[config.mk]
export PLATFORM = ihp-sg13g2
export DESIGN_NAME = trigger_qualifier
export DESIGN_NICKNAME = d
export VERILOG_FILES = /design/src/rtl/acoustics_trig_pkg.sv /design/src/rtl/trig_holdoff_timer.sv /design/src/rtl/trigger_qualifier.sv
export SDC_FILE = /design/constraint.sdc
export NUM_CORES = 1
export LEC_CHECK = 0
export ABC_CLOCK_PERIOD_IN_PS = 6400
export BUFFER_PORTS_ARGS = -buffer_cell sg13g2_buf_2
export CORE_MARGIN = 20
export CORE_UTILIZATION = 30
export DETAILED_ROUTE_END_ITERATION = 10
export PLACE_DENSITY_LB_ADDON = 0.15
export SYNTH_ARGS = -nofsm -noshare
export SYNTH_HDL_FRONTEND = slang
export SYNTH_SLANG_ARGS = --single-unit
export TNS_END_PERCENT = 30
[constraint.sdc]
create_clock -name clk_i -period 6.4 [get_ports clk_i]
set_input_delay 1.28 -clock clk_i [delete_from_list [all_inputs] [get_ports clk_i]]
set_output_delay 1.28 -clock clk_i [all_outputs]
set_load 0.01 [all_outputs]
[src/rtl/acoustics_trig_pkg.sv]
// Shared definitions for the acoustic trigger qualifier slice: state encoding
// and the widths of the magnitude, bin and hit-count fields.
package acoustics_trig_pkg;

    localparam int MAG_W    = 16;
    localparam int BIN_W    = 8;
    localparam int HITCNT_W = 4;

    typedef enum logic [1:0] {
        DISARMED = 2'd0,
        ARMED    = 2'd1,
        FIRE     = 2'd2,
        HOLDOFF  = 2'd3
    } trigState_e;

endpackage

[src/rtl/trig_holdoff_timer.sv]
// Holdoff down-counter: loads HOLDOFF_CYCLES-1, decrements on request and
// reports when it has reached zero.
module trig_holdoff_timer #(
    parameter int HOLDOFF_CYCLES = 1000000
) (
    input  logic clk_i,
    input  logic reset_i,
    input  logic load_i,
    input  logic dec_i,
    output logic zero_o
);

    localparam int CNT_W = (HOLDOFF_CYCLES > 1) ? $clog2(HOLDOFF_CYCLES) : 1;
    localparam logic [CNT_W-1:0] LOAD_VAL = CNT_W'(HOLDOFF_CYCLES - 1);

    logic [CNT_W-1:0] count_q;
    logic [CNT_W-1:0] count_d;

    // Load takes priority; a decrement never wraps below zero.
    always_comb begin
        count_d = count_q;
        if (load_i) begin
            count_d = LOAD_VAL;
        end else if (dec_i && (count_q != '0)) begin
            count_d = count_q - CNT_W'(1);
        end
    end

    // Counter register, cleared by the asynchronous reset.
    always_ff @(posedge clk_i or posedge reset_i) begin
        if (reset_i) begin
            count_q <= '0;
        end else begin
            count_q <= count_d;
        end
    end

    assign zero_o = (count_q == '0);

endmodule

[src/rtl/trigger_qualifier.sv]
// Trigger qualifier: turns raw per-beat detector triggers into one qualified,
// timestamped event per ping after REQ_FRAMES consecutive hit frames, then
// suppresses re-triggering for a holdoff window.
// Optional feature macro: TRIG_PEAK_CAPTURE_EN (peak magnitude/bin capture of
// the firing frame). Without it peak_mag_o/peak_bin_o are tied to zero.
module trigger_qualifier
    import acoustics_trig_pkg::*;
#(
    parameter int REQ_FRAMES     = 3,
    parameter int HOLDOFF_CYCLES = 1000000,
    parameter int TS_WIDTH       = 32
) (
    input  logic                clk_i,
    input  logic                reset_i,
    input  logic                arm_i,
    input  logic                beat_valid_i,
    input  logic                trig_in_i,
    input  logic                frame_end_i,
    input  logic [MAG_W-1:0]    mag_in_i,
    input  logic [BIN_W-1:0]    bin_in_i,
    output logic                trig_out_o,
    output logic [TS_WIDTH-1:0] trig_ts_o,
    output logic                busy_o,
    output logic [HITCNT_W-1:0] hit_count_o,
    output logic [MAG_W-1:0]    peak_mag_o,
    output logic [BIN_W-1:0]    peak_bin_o
);

    localparam logic [HITCNT_W-1:0] REQ_COUNT = HITCNT_W'(REQ_FRAMES);

    trigState_e state_q;
    trigState_e state_d;

    logic [HITCNT_W-1:0] hitCount_q;
    logic [HITCNT_W-1:0] hitCount_d;
    logic                hitFlag_q;
    logic                hitFlag_d;
    logic [TS_WIDTH-1:0] ts_q;
    logic [TS_WIDTH-1:0] ts_d;
    logic [TS_WIDTH-1:0] trigTs_q;
    logic [TS_WIDTH-1:0] trigTs_d;

    logic                beatTrig;
    logic                frameHit;
    logic [HITCNT_W-1:0] hitInc;
    logic                fireNow;
    logic                timerLoad;
    logic                timerDec;
    logic                timerZero;

    // A trigger on the frame_end beat still belongs to the frame that ends.
    assign beatTrig = beat_valid_i & trig_in_i;
    assign frameHit = hitFlag_q | beatTrig;
    assign hitInc   = hitCount_q + HITCNT_W'(1);
    assign fireNow  = (state_q == ARMED) & arm_i & frame_end_i & frameHit
                      & (hitInc == REQ_COUNT);

    trig_holdoff_timer #(
        .HOLDOFF_CYCLES(HOLDOFF_CYCLES)
    ) uHoldoffTimer (
        .clk_i  (clk_i),
        .reset_i(reset_i),
        .load_i (timerLoad),
        .dec_i  (timerDec),
        .zero_o (timerZero)
    );

    // FSM state register.
    always_ff @(posedge clk_i or posedge reset_i) begin
        if (reset_i) begin
            state_q <= DISARMED;
        end else begin
            state_q <= state_d;
        end
    end

    // FSM next state: disarm is immediate only in ARMED; FIRE and HOLDOFF always run to completion.
    always_comb begin
        state_d = state_q;
        case (state_q)
            DISARMED: if (arm_i) state_d = ARMED;
            ARMED: begin
                if (!arm_i) begin
                    state_d = DISARMED;
                end else if (fireNow) begin
                    state_d = FIRE;
                end
            end
            FIRE:     state_d = HOLDOFF;
            HOLDOFF: begin
                if (timerZero) begin
                    state_d = arm_i ? ARMED : DISARMED;
                end
            end
            default:  state_d = DISARMED;
        endcase
    end

    // FSM outputs: pulse in FIRE, busy plus timer countdown in HOLDOFF.
    always_comb begin
        trig_out_o = 1'b0;
        busy_o     = 1'b0;
        timerLoad  = 1'b0;
        timerDec   = 1'b0;
        case (state_q)
            FIRE:    begin
                trig_out_o = 1'b1;
                timerLoad  = 1'b1;
            end
            HOLDOFF: begin
                busy_o   = 1'b1;
                timerDec = !timerZero;
            end
            default: ;
        endcase
    end

    // Hit flag, hit count, free-running timestamp and event timestamp next-state.
    always_comb begin
        ts_d       = ts_q + TS_WIDTH'(1);
        hitCount_d = hitCount_q;
        hitFlag_d  = hitFlag_q;
        trigTs_d   = trigTs_q;
        case (state_q)
            ARMED: begin
                if (!arm_i) begin
                    hitCount_d = '0;
                    hitFlag_d  = 1'b0;
                end else if (frame_end_i) begin
                    hitCount_d = frameHit ? hitInc : '0;
                    hitFlag_d  = 1'b0;
                end else if (beatTrig) begin
                    hitFlag_d  = 1'b1;
                end
            end
            default: begin
                hitCount_d = '0;
                hitFlag_d  = 1'b0;
            end
        endcase
        if (fireNow) begin
            trigTs_d = ts_q;
        end
    end

    // Datapath registers.
    always_ff @(posedge clk_i or posedge reset_i) begin
        if (reset_i) begin
            ts_q       <= '0;
            hitCount_q <= '0;
            hitFlag_q  <= 1'b0;
            trigTs_q   <= '0;
        end else begin
            ts_q       <= ts_d;
            hitCount_q <= hitCount_d;
            hitFlag_q  <= hitFlag_d;
            trigTs_q   <= trigTs_d;
        end
    end

    assign trig_ts_o   = trigTs_q;
    assign hit_count_o = hitCount_q;

`ifdef TRIG_PEAK_CAPTURE_EN
    logic [MAG_W-1:0] curMag_q;
    logic [MAG_W-1:0] curMag_d;
    logic [BIN_W-1:0] curBin_q;
    logic [BIN_W-1:0] curBin_d;
    logic             curValid_q;
    logic             curValid_d;
    logic [MAG_W-1:0] candMag;
    logic [BIN_W-1:0] candBin;
    logic [MAG_W-1:0] peakMag_q;
    logic [MAG_W-1:0] peakMag_d;
    logic [BIN_W-1:0] peakBin_q;
    logic [BIN_W-1:0] peakBin_d;

    // Running frame maximum including the current beat; strict compare keeps the first bin on ties.
    always_comb begin
        candMag    = curMag_q;
        candBin    = curBin_q;
        if (beat_valid_i && (!curValid_q || (mag_in_i > curMag_q))) begin
            candMag = mag_in_i;
            candBin = bin_in_i;
        end
        curMag_d   = curMag_q;
        curBin_d   = curBin_q;
        curValid_d = curValid_q;
        if (frame_end_i) begin
            curValid_d = 1'b0;
        end else if (beat_valid_i) begin
            curMag_d   = candMag;
            curBin_d   = candBin;
            curValid_d = 1'b1;
        end
        peakMag_d  = peakMag_q;
        peakBin_d  = peakBin_q;
        if (fireNow) begin
            peakMag_d = candMag;
            peakBin_d = candBin;
        end
    end

    // Peak tracker and captured-peak registers.
    always_ff @(posedge clk_i or posedge reset_i) begin
        if (reset_i) begin
            curMag_q   <= '0;
            curBin_q   <= '0;
            curValid_q <= 1'b0;
            peakMag_q  <= '0;
            peakBin_q  <= '0;
        end else begin
            curMag_q   <= curMag_d;
            curBin_q   <= curBin_d;
            curValid_q <= curValid_d;
            peakMag_q  <= peakMag_d;
            peakBin_q  <= peakBin_d;
        end
    end

    assign peak_mag_o = peakMag_q;
    assign peak_bin_o = peakBin_q;
`else
    logic unusedPeakInputs;
    assign unusedPeakInputs = ^{mag_in_i, bin_in_i};
    assign peak_mag_o       = '0;
    assign peak_bin_o       = '0;
`endif

endmodule

After elaboration in Yosys (flattened, before gate mapping)

Index checks and enable logic that the tools add are counted.

Register bits after elaboration: 91
Input bits: 30

$add $sub $neg: 3
Equality and inequality tests: 9
Muxes and demuxes: 19
Bitwise logic cells: 6
Reduce and logical (&&, ||, !) cells: 7

Operators with widths:

| cell                                                                 | number |
|---|---|
| 20-bit two-way mux                                                   | 2 |
| 32-bit by 1-bit adder with 32-bit output, second input constant      | 1 |
| 20-bit zero test                                                     | 1 |
| 20-bit nonzero test                                                  | 1 |
| 20-bit by 1-bit subtractor with 20-bit output, second input constant | 1 |
| 4-bit two-way mux                                                    | 4 |
| 1-bit two-way mux                                                    | 8 |
| 2-bit two-way mux                                                    | 4 |
| 2-bit case mux with 4 select lines                                   | 1 |
| 3-bit != test, second input constant                                 | 2 |
| 1-bit AND                                                            | 5 |
| 4-bit by 1-bit adder with 4-bit output, second input constant        | 1 |
| 2-bit == test, second input constant                                 | 2 |
| 4-bit by 2-bit == test with 1-bit output, second input constant      | 1 |
| 2-bit != test, second input constant                                 | 2 |
| 4-bit != test, second input constant                                 | 1 |
| 3-bit AND reduction                                                  | 1 |
| 2-bit by 1-bit == test with 1-bit output, second input constant      | 1 |
| 2-bit zero test                                                      | 1 |
| 2-bit nonzero test                                                   | 1 |
| 1-bit logical AND                                                    | 1 |
| 1-bit zero test                                                      | 1 |
| 1-bit OR                                                             | 1 |

Depth between registers and ports, before layout

Gate-level depths: netlist (run 1).

Depth after elaboration: 8
Depth in mapped cells: 7

Hierarchy

A second synthesis (run 1) with hierarchy kept.

Cells, all modules: 366
Area total of the unflattened synthesis: 7542.4 sq um

Modules (own cells, without submodules):

| module             | instances | cells each | area an instance (sq um) | seq. area each (sq um) |
|---|---|---|---|---|
| trigger_qualifier  | 1         | 250        | 5597.4                   | 3478.2 |
| trig_holdoff_timer | 1         | 116        | 1945.0                   | 979.8 |

Worst setup path after synthesis (run 1)

No wires, ideal clock.

Kind: input to register
Start point: in arm_i
End point: reg trigTs_q[2] (netlist: trig_ts_o[2])
Setup time: 0.123 ns
Arrival: 2.151 ns
Data required time: 6.277 ns
Setup slack: 4.126 ns
Stages: 6
Path buffers: 2
Cell sequence: nand3b_1 -> nor3_1 -> nand2_1 -> buf_2 -> buf_1 -> mux2_2

Word-level cells in the longest chain between the ends: 4

Ends and longest elaborated chain:

| element                 | line                     | RTL |
|---|---|---|
| start, declared         | trigger_qualifier.sv:15  | `input logic arm_i,` |
| 1-bit AND (3 in series) | trigger_qualifier.sv:55  | `assign fireNow = (state_q == ARMED) & arm_i & frame_end_i & frameHit` |
| 1-bit AND               | trigger_qualifier.sv:56  | `& (hitInc == REQ_COUNT);` |
| end signal, assigned    | trigger_qualifier.sv:157 | `trigTs_q <= trigTs_d;` |
| end, declared           | trigger_qualifier.sv:40  | `logic [TS_WIDTH-1:0] trigTs_q;` |

No other way between the ends.
A chain may end at the register's enable or synchronous reset.

Worst setup path in the final report (run 1)

Start point: in arm_i
End point: reg trigTs_q[23] (netlist: trig_ts_o[23])

Same word-level chain as after synthesis.

==> flow_metrics.tcl, run 1 <==
set metrics [dict create \
    avgRoutedWirePerCell_um 26.9 \
    firstDrtPassIters 4 \
    antenna_left 0 \
    maxCapViolations 0 \
    power_mw 1.34 \
    vias_per_cell 5.96 \
    synth_top_area_share_pct 60.1 \
    crit_path_end "trig_ts_o[23]" \
    hpwl_um 9010 \
    grt_antenna_before_repair 0 \
    setup_viol 0 \
    power_density_mw_per_mm2 154 \
    rrSetupSlack_ns 4.52 \
    synth_cell_types 29 \
    fill_cells 1462 \
    yosys_warnings 1 \
    dieWidth_um 197 \
    timing.final.max_slew_violations 0 \
    r2r-start "state_q[1]" \
    antenna_cells 0 \
    critPathMostFrequentCell "buf_1" \
    critPathRequiredTime_ns 6.58 \
    crit_fanout 8 \
    htreeDepth 4 \
    cp.depth 8 \
    ys.flop_type "dfrbpq_1" \
    critical_path_class "in2reg" \
    postCtsSetupBuffers 0 \
    violations "max-fanout violations" \
    cts_tree "built" \
    routed-wl-metal3_um 5770 \
    wl_metal4_um 78 \
    nWellTaps 0 \
    placed_cell_area_mm2 0.00788 \
    rsz0062_at_grt "no" \
    yosysSeqAreaShare_pct 60.1 \
    rows 40 \
    dp_slack_ns 3.42 \
    critPathSlowestCell "nand2_1" \
    die_h_um 197 \
    synth_area_leader_cell "dfrbpq_1" \
    path_delay_family "buffers and inverters" \
    initial_core_util_pct 31.2 \
    drv_fanout 1 \
    synthTopCellsByArea "dfrbpq_1 60%, mux2_1 8.3%, xnor2_1 4.9%" \
    timing.critical_path.cells "buf_2, nand3b_1, nor3_1, nand2_1, buf_1, buf_1, buf_1, mux2_1" \
    hold_viol 0 \
    tightestPinTransition_ns 0.471 \
    cts_made_buffers 17 \
    fmax_mhz 380 \
    grt_overflow_total 0 \
    wl_um 12000 \
    finClkSkew_ns 0.00344 \
    min_from "ts_q[31]" \
    dieArea_mm2 0.0389 \
    track_usage_pct 4.38 \
    yosysMostFrequentCell "dfrbpq_1" \
    drtIter0Drc 98 \
    status "finished with violations" \
    wirelength_metal2_um 6130 \
    vdd_drop_max_mv 2.14 \
    yosys-top-cells-count "91 x dfrbpq_1, 34 x mux2_1, 33 x nand2_1, 30 x buf_1, 25 x xnor2_1" \
    finalSetupTns_ns 0 \
    grt_pass1_vias 2910 \
    worstSetupStartpoint "arm_i" \
    core-area_mm2 0.0237 \
    cts_hold_buf 0 \
    root_buffer "buf_8" \
    hold_class "reg2reg" \
    cts_sinks 91 \
    insertion_delay_ns 0.29 \
    fin_crit_ns 2.63 \
    drive_above_1_share_pct 14.6 \
    r2r-end "trig_ts_o[23]" \
    synthCells 370 \
    clkSlewWorstSetupHoldPaths_ns 0.03 \
    io_pins 92 \
    vias 2660 \
    fin_crit_sh_pct 41.1 \
    critical_path.startpoint_type "input port" \
    cts_buffer_depth 2 \
    stdcell_area_mm2 0.00865 \
    critPathCaptureType "flop" \
    nNetsFinal 473 \
    syn_area_per_cell_um2 20.0 \
    drc_errors 0 \
    ys_ff_latch 91 \
    crit_buf_inv 4 \
    p_leak_nw 999 \
    setup_ws_ns 3.77 \
    post_cts_resized 0 \
    slowest_delay_ns 0.29 \
    gp_congestion 0.519 \
    utilization_pct 36.5 \
    syn2layout_area_growth_pct 16.7 \
    crit_arrival_ns 2.81 \
    grt_max_degree 17 \
    portBuffers 43 \
    worstRegToRegCells 7 \
    syn_area_mm2 0.00741 \
    relSlewSlack_pct 81.2 \
    grt_pass1_wl_um 19300 \
]
## final cells by class
type	count	area [um^2]	share of cell area, %
Clock buffer	17	749	8.66
Clock inverter	5	27.2	0.315
Inverter	22	120	1.38
Multi-Input combinational cell	223	2580	29.8
Sequential cell	91	4460	51.5
Tie cell	24	174	2.01
Timing Repair Buffer	64	543	6.27
## metrics by stage
step,std cells,hold WS [ns]
final,446,0.281
after global placement,424,0.272
after floorplan,393,0.260
after detailed placement,424,0.277
after global routing,446,0.304
after CTS,446,0.285
## how the worst min path moves through the flow
stage	end	slack (ns)	depth (start not counted)
after floorplan	ts_q[31]	0.26	1
after global placement	ts_q[31]	0.27	1
after detailed placement	ts_q[31]	0.28	1
after CTS	ts_q[31]	0.28	1
after global routing	ts_q[31]	0.30	1
final	ts_q[31]	0.28	1
## flip-flops by register name (all words and copies together) (netlist names)
register / count
hitFlag_q: 1
state_q: 2
hit_count_o: 4
uHoldoffTimer.count_q: 20
ts_q: 32
trig_ts_o: 32
## cell usage in the layout, fill, tap and decap left out, types with 3 or more instances in the layout
cell      Yosys  layout
tielo         1      24
nand4_1      11      11
and2_1       11      11
buf_1        30      21
a21oi_1       6       6
mux2_1       34      34
inv_1        22      27
nand2_1      33      33
buf_16        0      16
a21o_1        3       3
and3_1        4       4
nor4_1        8       8
dfrbpq_1     91      91
nor4_2        3       3
xnor2_1      25      25
nor3_1        7       7
nand3_1      20      20
xor2_1        9       9
nor2_1       15      15
or4_1         3       3
o21ai_1      19      19
buf_2         3      43
## cells by family (layout without fill, tap and decap cells)
group	count (synthesis)	count (layout)	share of synthesized area (%)
other cells	1	24	0.0979
compound gates	30	30	3.87
flops	91	91	60.1
xor+xnor	34	34	6.66
simple gates	124	124	15.7
buf+inv	55	108	4.92
mux	35	35	8.59
## metal layers
layer / part of all wire [%] / vias to the layer above / GRT usage [%]
Metal2: 51 / 1196 / 9.96
Metal5: 0 / - / 0
Metal1: - / 1442 / -
Metal3: 48 / 22 / 7.76
Metal4: 0.65 / 0 / 0
## power by group
| group | switching, mW | internal (mW) |
|---|---|---|
| registers | 0.000526 | 0.768 |
| clock network | 0.172 | 0.376 |
| logic | 0.0145 | 0.00333 |
(Power assumes the default switching activity.)
==> inputs of run 2 (changes only) <==
--- a/config.mk
+++ b/config.mk
@@ -5,7 +5,7 @@
 export SDC_FILE = /design/constraint.sdc
 export NUM_CORES = 1
 export LEC_CHECK = 0
-export ABC_CLOCK_PERIOD_IN_PS = 6400
+export ABC_CLOCK_PERIOD_IN_PS = 2600
 export BUFFER_PORTS_ARGS = -buffer_cell sg13g2_buf_2
 export CORE_MARGIN = 20
 export CORE_UTILIZATION = 30
==> constraint.sdc (replaced) <==
create_clock -name clk_i -period 2.6 [get_ports clk_i]
set_input_delay 0.52 -clock clk_i [delete_from_list [all_inputs] [get_ports clk_i]]
set_output_delay 0.52 -clock clk_i [all_outputs]
set_load 0.01 [all_outputs]
==> run 2 against run 1 <==
Compared with the run above: first-iteration DRC count down 23%; combinational power grew 150%; design area is 0.23% higher; global-route usage down 0.092 points; sequential power increased by 150%; die area did not move; the flow still finishes with violations (max-fanout violations); final cell count up 0.22%; critical path depth fell by 4; wire length decreased by 1.4%; clock power up 150%; total power rose by 150%; critical path type is now reg2out; worst hold slack about the same; largest power group unchanged.
==> flow_metrics.tcl, run 2 (same netlist as run 1, synthesis figures left out) <==
set metrics [dict create \
    cts_made_buffers 17 \
    critPathRequiredTime_ns 2.08 \
    cts_tree "built" \
    wl_um 11800 \
    antenna_cells 0 \
    io_pins 92 \
    critPathCaptureType "output pin" \
    cts_sinks 91 \
    gp_congestion 0.520 \
    portBuffers 43 \
    finalSetupTns_ns 0 \
    timing.critical_path.cells "buf_1, nand2_1, inv_1, buf_2" \
    clkSlewWorstSetupHoldPaths_ns 0.03 \
    rows 40 \
    mostFrequentLayoutCell "dfrbpq_1" \
    firstDrtPassIters 4 \
    placedCellCount 425 \
    power_mw 3.28 \
    final_cell_count_no_fill 447 \
    setup_viol 0 \
    power_density_mw_per_mm2 379 \
    holdWs_ns 0.281 \
    finClkSkew_ns 0.00262 \
    crit_buf_inv 3 \
    hold_viol 0 \
    vias 2645 \
    fmax_mhz 563 \
    grt_antenna_before_repair 0 \
    htreeDepth 4 \
    violations "max-fanout violations" \
    avgRoutedWirePerCell_um 26.4 \
    utilization_pct 36.5 \
    r2r-start "ts_q[1]" \
    tightestPinTransition_ns 0.446 \
    relSlewSlack_pct 82.2 \
    nNetsFinal 474 \
    grt_pass1_vias 2879 \
    track_usage_pct 4.28 \
    critPathSlowestCell "dfrbpq_1" \
    root_buffer "buf_8" \
    p_leak_nw 990 \
    initial_core_util_pct 31.2 \
    holdPathEnd "trig_ts_o[3]" \
    min_from "trig_ts_o[3]" \
    worstRegToRegCells 5 \
    timing.final.max_slew_violations 0 \
    crit_fanout 7 \
    stdcell_area_mm2 0.00867 \
    critical_path_class "reg2out" \
    die_h_um 197 \
    syn2layout_area_growth_pct 17.0 \
    dp_slack_ns 0.825 \
    core-area_mm2 0.0237 \
    status "finished with violations" \
    grt_pass1_wl_um 19000 \
    r2r-end "ts_q[31]" \
    fin_crit_ns 1.78 \
    cts_hold_buf 0 \
    fin_crit_sh_pct 68.3 \
    drc_errors 0 \
    rsz0062_at_grt "no" \
    drv_fanout 1 \
    drtIter0Drc 75 \
    cts_buffer_depth 2 \
    drive_above_1_share_pct 15.4 \
    placed_cell_area_mm2 0.00790 \
    setup_ws_ns 0.824 \
    rrSetupSlack_ns 1.03 \
    dieWidth_um 197 \
    postCtsSetupBuffers 0 \
    nWellTaps 0 \
    critical_path.startpoint_type "flop" \
    grt_overflow_total 0 \
    insertion_delay_ns 0.29 \
    hpwl_um 8950 \
    vdd_drop_max_mv 3.75 \
    hold_class "reg2reg" \
    min_path_cells 2 \
    layout_common_cells "91 x dfrbpq_1, 46 x buf_2, 34 x mux2_1" \
    maxCapViolations 0 \
    dieArea_mm2 0.0389 \
    fill_cells 1489 \
    slowest_delay_ns 0.24 \
    path_delay_family "buffers and inverters" \
    grt_max_degree 17 \
    vias_per_cell 5.92 \
    post_cts_resized 0 \
    antenna_left 0 \
    crit_arrival_ns 1.26 \
]
-- run 2: power breakdown --
group          internal [mW]  switching [mW]
clock                  0.925           0.421
sequential              1.89         0.00133
combinational        0.00864          0.0352
-- run 2: how the worst max path moves through the flow --
stage / end / cells past startpoint / start
3_3_place_gp: trig_ts_o[2] / 7 / arm_i
6_report: trig_out_o / 4 / state_q[1]
4_1_cts: trig_out_o / 4 / state_q[1]
2_1_floorplan: hitFlag_q / 1 / reset_i
3_5_place_dp: trig_ts_o[2] / 7 / arm_i
5_1_grt: trig_out_o / 4 / state_q[1]
-- run 2: cell type report --
class	count	area [um^2]	share of cell area, %
multi-input cells	223	2580	29.8
flip-flops and latches	91	4460	51.4
inverters	22	120	1.38
clock inverters	5	27.2	0.314
tie cells	24	174	2.01
repair buffers	65	562	6.49
clock buffers	17	749	8.64
-- run 2: worst reg2reg max path: stages (launching register included) --
cell	delay [ns]
dfrbpq_1	0.23
nand4_1	0.31
or4_1	0.32
nor4_2	0.30
nand4_1	0.19
xnor2_1	0.11
-- run 2: routing by layer --
metal | wire [um] | part of all wire, % | global-route usage, % | vias to the layer above
Metal4 | 30 | 0.25 | 0 | 2
Metal3 | 5650 | 48 | 7.56 | 12
Metal5 | 22 | 0.19 | 0 | -
Metal2 | 6120 | 52 | 9.79 | 1188
Metal1 | - | - | - | 1443
==> inputs of run 3 (changes only) <==
--- a/config.mk
+++ b/config.mk
@@ -5,7 +5,7 @@
 export SDC_FILE = /design/constraint.sdc
 export NUM_CORES = 1
 export LEC_CHECK = 0
-export ABC_CLOCK_PERIOD_IN_PS = 2600
+export ABC_CLOCK_PERIOD_IN_PS = 1600
 export BUFFER_PORTS_ARGS = -buffer_cell sg13g2_buf_2
 export CORE_MARGIN = 20
 export CORE_UTILIZATION = 30
==> constraint.sdc (replaced) <==
create_clock -name clk_i -period 1.6 [get_ports clk_i]
set_input_delay 0.32 -clock clk_i [delete_from_list [all_inputs] [get_ports clk_i]]
set_output_delay 0.32 -clock clk_i [all_outputs]
set_load 0.01 [all_outputs]
==> run 3 against run 2 <==
Compared with the run above: the flow still finishes with violations (max-fanout violations); die area stayed put; final cell count is 3.4% higher; largest power group unchanged; combinational power is 71% higher; sequential share of layout area is 0.68 points lower; core utilization is 0.49 points higher; critical endpoint is now uHoldoffTimer.count_q[18]; worst setup slack worse by 0.64 ns; clock skew is 0.0034 ns higher.
==> flow_metrics.tcl, run 3 (same netlist as run 1, synthesis figures left out) <==
set metrics [dict create \
    critPathCaptureType "flop" \
    power_density_mw_per_mm2 608 \
    dp_slack_ns 0.176 \
    critical_path.startpoint_type "flop" \
    min_path_cells 2 \
    r2r-start "uHoldoffTimer.count_q[9]" \
    clkSlewWorstSetupHoldPaths_ns 0.03 \
    nNetsFinal 489 \
    grt_overflow_total 0 \
    hold_class "in2reg" \
    violations "max-fanout violations" \
    holdWs_ns 0.158 \
    hold_viol 0 \
    htreeDepth 4 \
    dieArea_mm2 0.0389 \
    vias_per_cell 6.00 \
    antenna_left 0 \
    min_from "frame_end_i" \
    setup_viol 0 \
    root_buffer "buf_8" \
    rows 40 \
    vias 2771 \
    finalSetupTns_ns 0 \
    status "finished with violations" \
    crit_arrival_ns 1.58 \
    dieWidth_um 197 \
    core-area_mm2 0.0237 \
    nWellTaps 0 \
    grt_pass1_vias 3012 \
    hpwl_um 9360 \
    drtIter0Drc 91 \
    postCtsSetupBuffers 0 \
    cts_made_buffers 17 \
    critical_path_class "reg2reg" \
    grt_antenna_before_repair 0 \
    p_sw_share_pct 14.1 \
    setup_ws_ns 0.189 \
    finClkSkew_ns 0.00605 \
    mostFrequentLayoutCell "dfrbpq_1" \
    maxCapViolations 0 \
    drive_above_1_share_pct 15.6 \
    power_frac_seq_pct 57.5 \
    layout_common_cells "91 x dfrbpq_1, 47 x buf_2, 34 x mux2_1" \
    drc_errors 0 \
    holdPathEnd "hitFlag_q" \
    fin_crit_ns 1.41 \
    post_cts_resized 0 \
    wl_um 12400 \
    p_clk_share_pct 41.1 \
    r2r-end "uHoldoffTimer.count_q[18]" \
    placedCellCount 440 \
    avgRoutedWirePerCell_um 26.9 \
    grt_max_degree 17 \
    insertion_delay_ns 0.30 \
    portBuffers 43 \
    relSlewSlack_pct 88.2 \
    critPathRequiredTime_ns 1.77 \
    p_comb_share_pct 1.4 \
    fin_crit_sh_pct 88.2 \
    rsz0062_at_grt "no" \
    cts_sinks 91 \
    crit_fanout 5 \
    initial_core_util_pct 31.2 \
    antenna_cells 0 \
    die_h_um 197 \
    p_leak_nw 988 \
    syn2layout_area_growth_pct 18.6 \
    firstDrtPassIters 4 \
    timing.final.max_slew_violations 0 \
    grt_pass1_wl_um 19600 \
    switching_power_mw 0.754 \
    rrSetupSlack_ns 0.19 \
    cts_buffer_depth 2 \
    gp_congestion 0.522 \
    vdd_drop_max_mv 6.34 \
    cts_hold_buf 0 \
    track_usage_pct 4.49 \
    cts_tree "built" \
    drv_fanout 1 \
    fmax_mhz 709 \
    worstRegToRegCells 6 \
    final_cell_count_no_fill 462 \
    io_pins 92 \
    tightestPinTransition_ns 0.296 \
    internal_power_mw 4.59 \
]
-- run 3: cell types whose count changed in the layout (fill, tap and decap cells not counted) --
cell	delta
inv_1	-1
nand2_1	-1
buf_1	+14
buf_2	+1
nand2_2	+1
inv_2	+1
-- run 3: layer usage --
| layer | GRT usage, % | part of all wire [%] | wire length [um] | vias to the layer above |
|---|---|---|---|---|
| Metal2 | 10.6 | 52 | 6440 | 1274 |
| Metal3 | 7.65 | 48 | 5920 | 23 |
| Metal1 | - | - | - | 1474 |
| Metal4 | 0 | 0.50 | 62 | 0 |
| Metal5 | 0 | 0 | 0 | - |
-- run 3: area by class of cell --
type	instances	area (um^2)
multi-input combinational	223	2590
sequential	91	4460
clock inverter	5	27.2
clock buffer	17	749
timing repair buffer	80	673
fill	1470	14900
inverter	22	122
tie	24	174
-- run 3: through the flow --
step                      utilization (%)  power, mW  cell area (um^2)
after floorplan                         -       3.16              7580
after global placement               33.7       3.17              8010
after detailed placement             33.7       3.17              8010
after CTS                            37.0       5.39              8790
after global routing                 37.0       5.49              8790
final                                37.0       5.35              8790
-- run 3: worst max-delay path, cell delays in order (launching register included) --
cell and delay (ns):
dfrbpq_1 0.21, nor4_1 0.26, buf_1 0.16, and2_1 0.11
nand4_1 0.26, or4_1 0.23, nand3_1 0.05
-- run 3: worst max-delay path by stage --
stage                                  start                         to  slack [ns]
CTS                               state_q[1]                     busy_o        0.12
detailed placement  uHoldoffTimer.count_q[9]                 state_q[0]        0.18
global route        uHoldoffTimer.count_q[9]                 state_q[0]        0.02
finish              uHoldoffTimer.count_q[9]  uHoldoffTimer.count_q[18]        0.19
global placement                     ts_q[1]                   ts_q[31]        0.19
floorplan                            ts_q[1]                   ts_q[31]        0.26
-- run 3: power by group through the flow --
stage	logic, mW	registers, mW	clock network, mW
4_1_cts	0.0734	3.07	2.24
6_report	0.0750	3.07	2.20
2_1_floorplan	0.0558	3.10	0
5_1_grt	0.0859	3.07	2.33
3_5_place_dp	0.0727	3.10	0
3_3_place_gp	0.0723	3.10	0
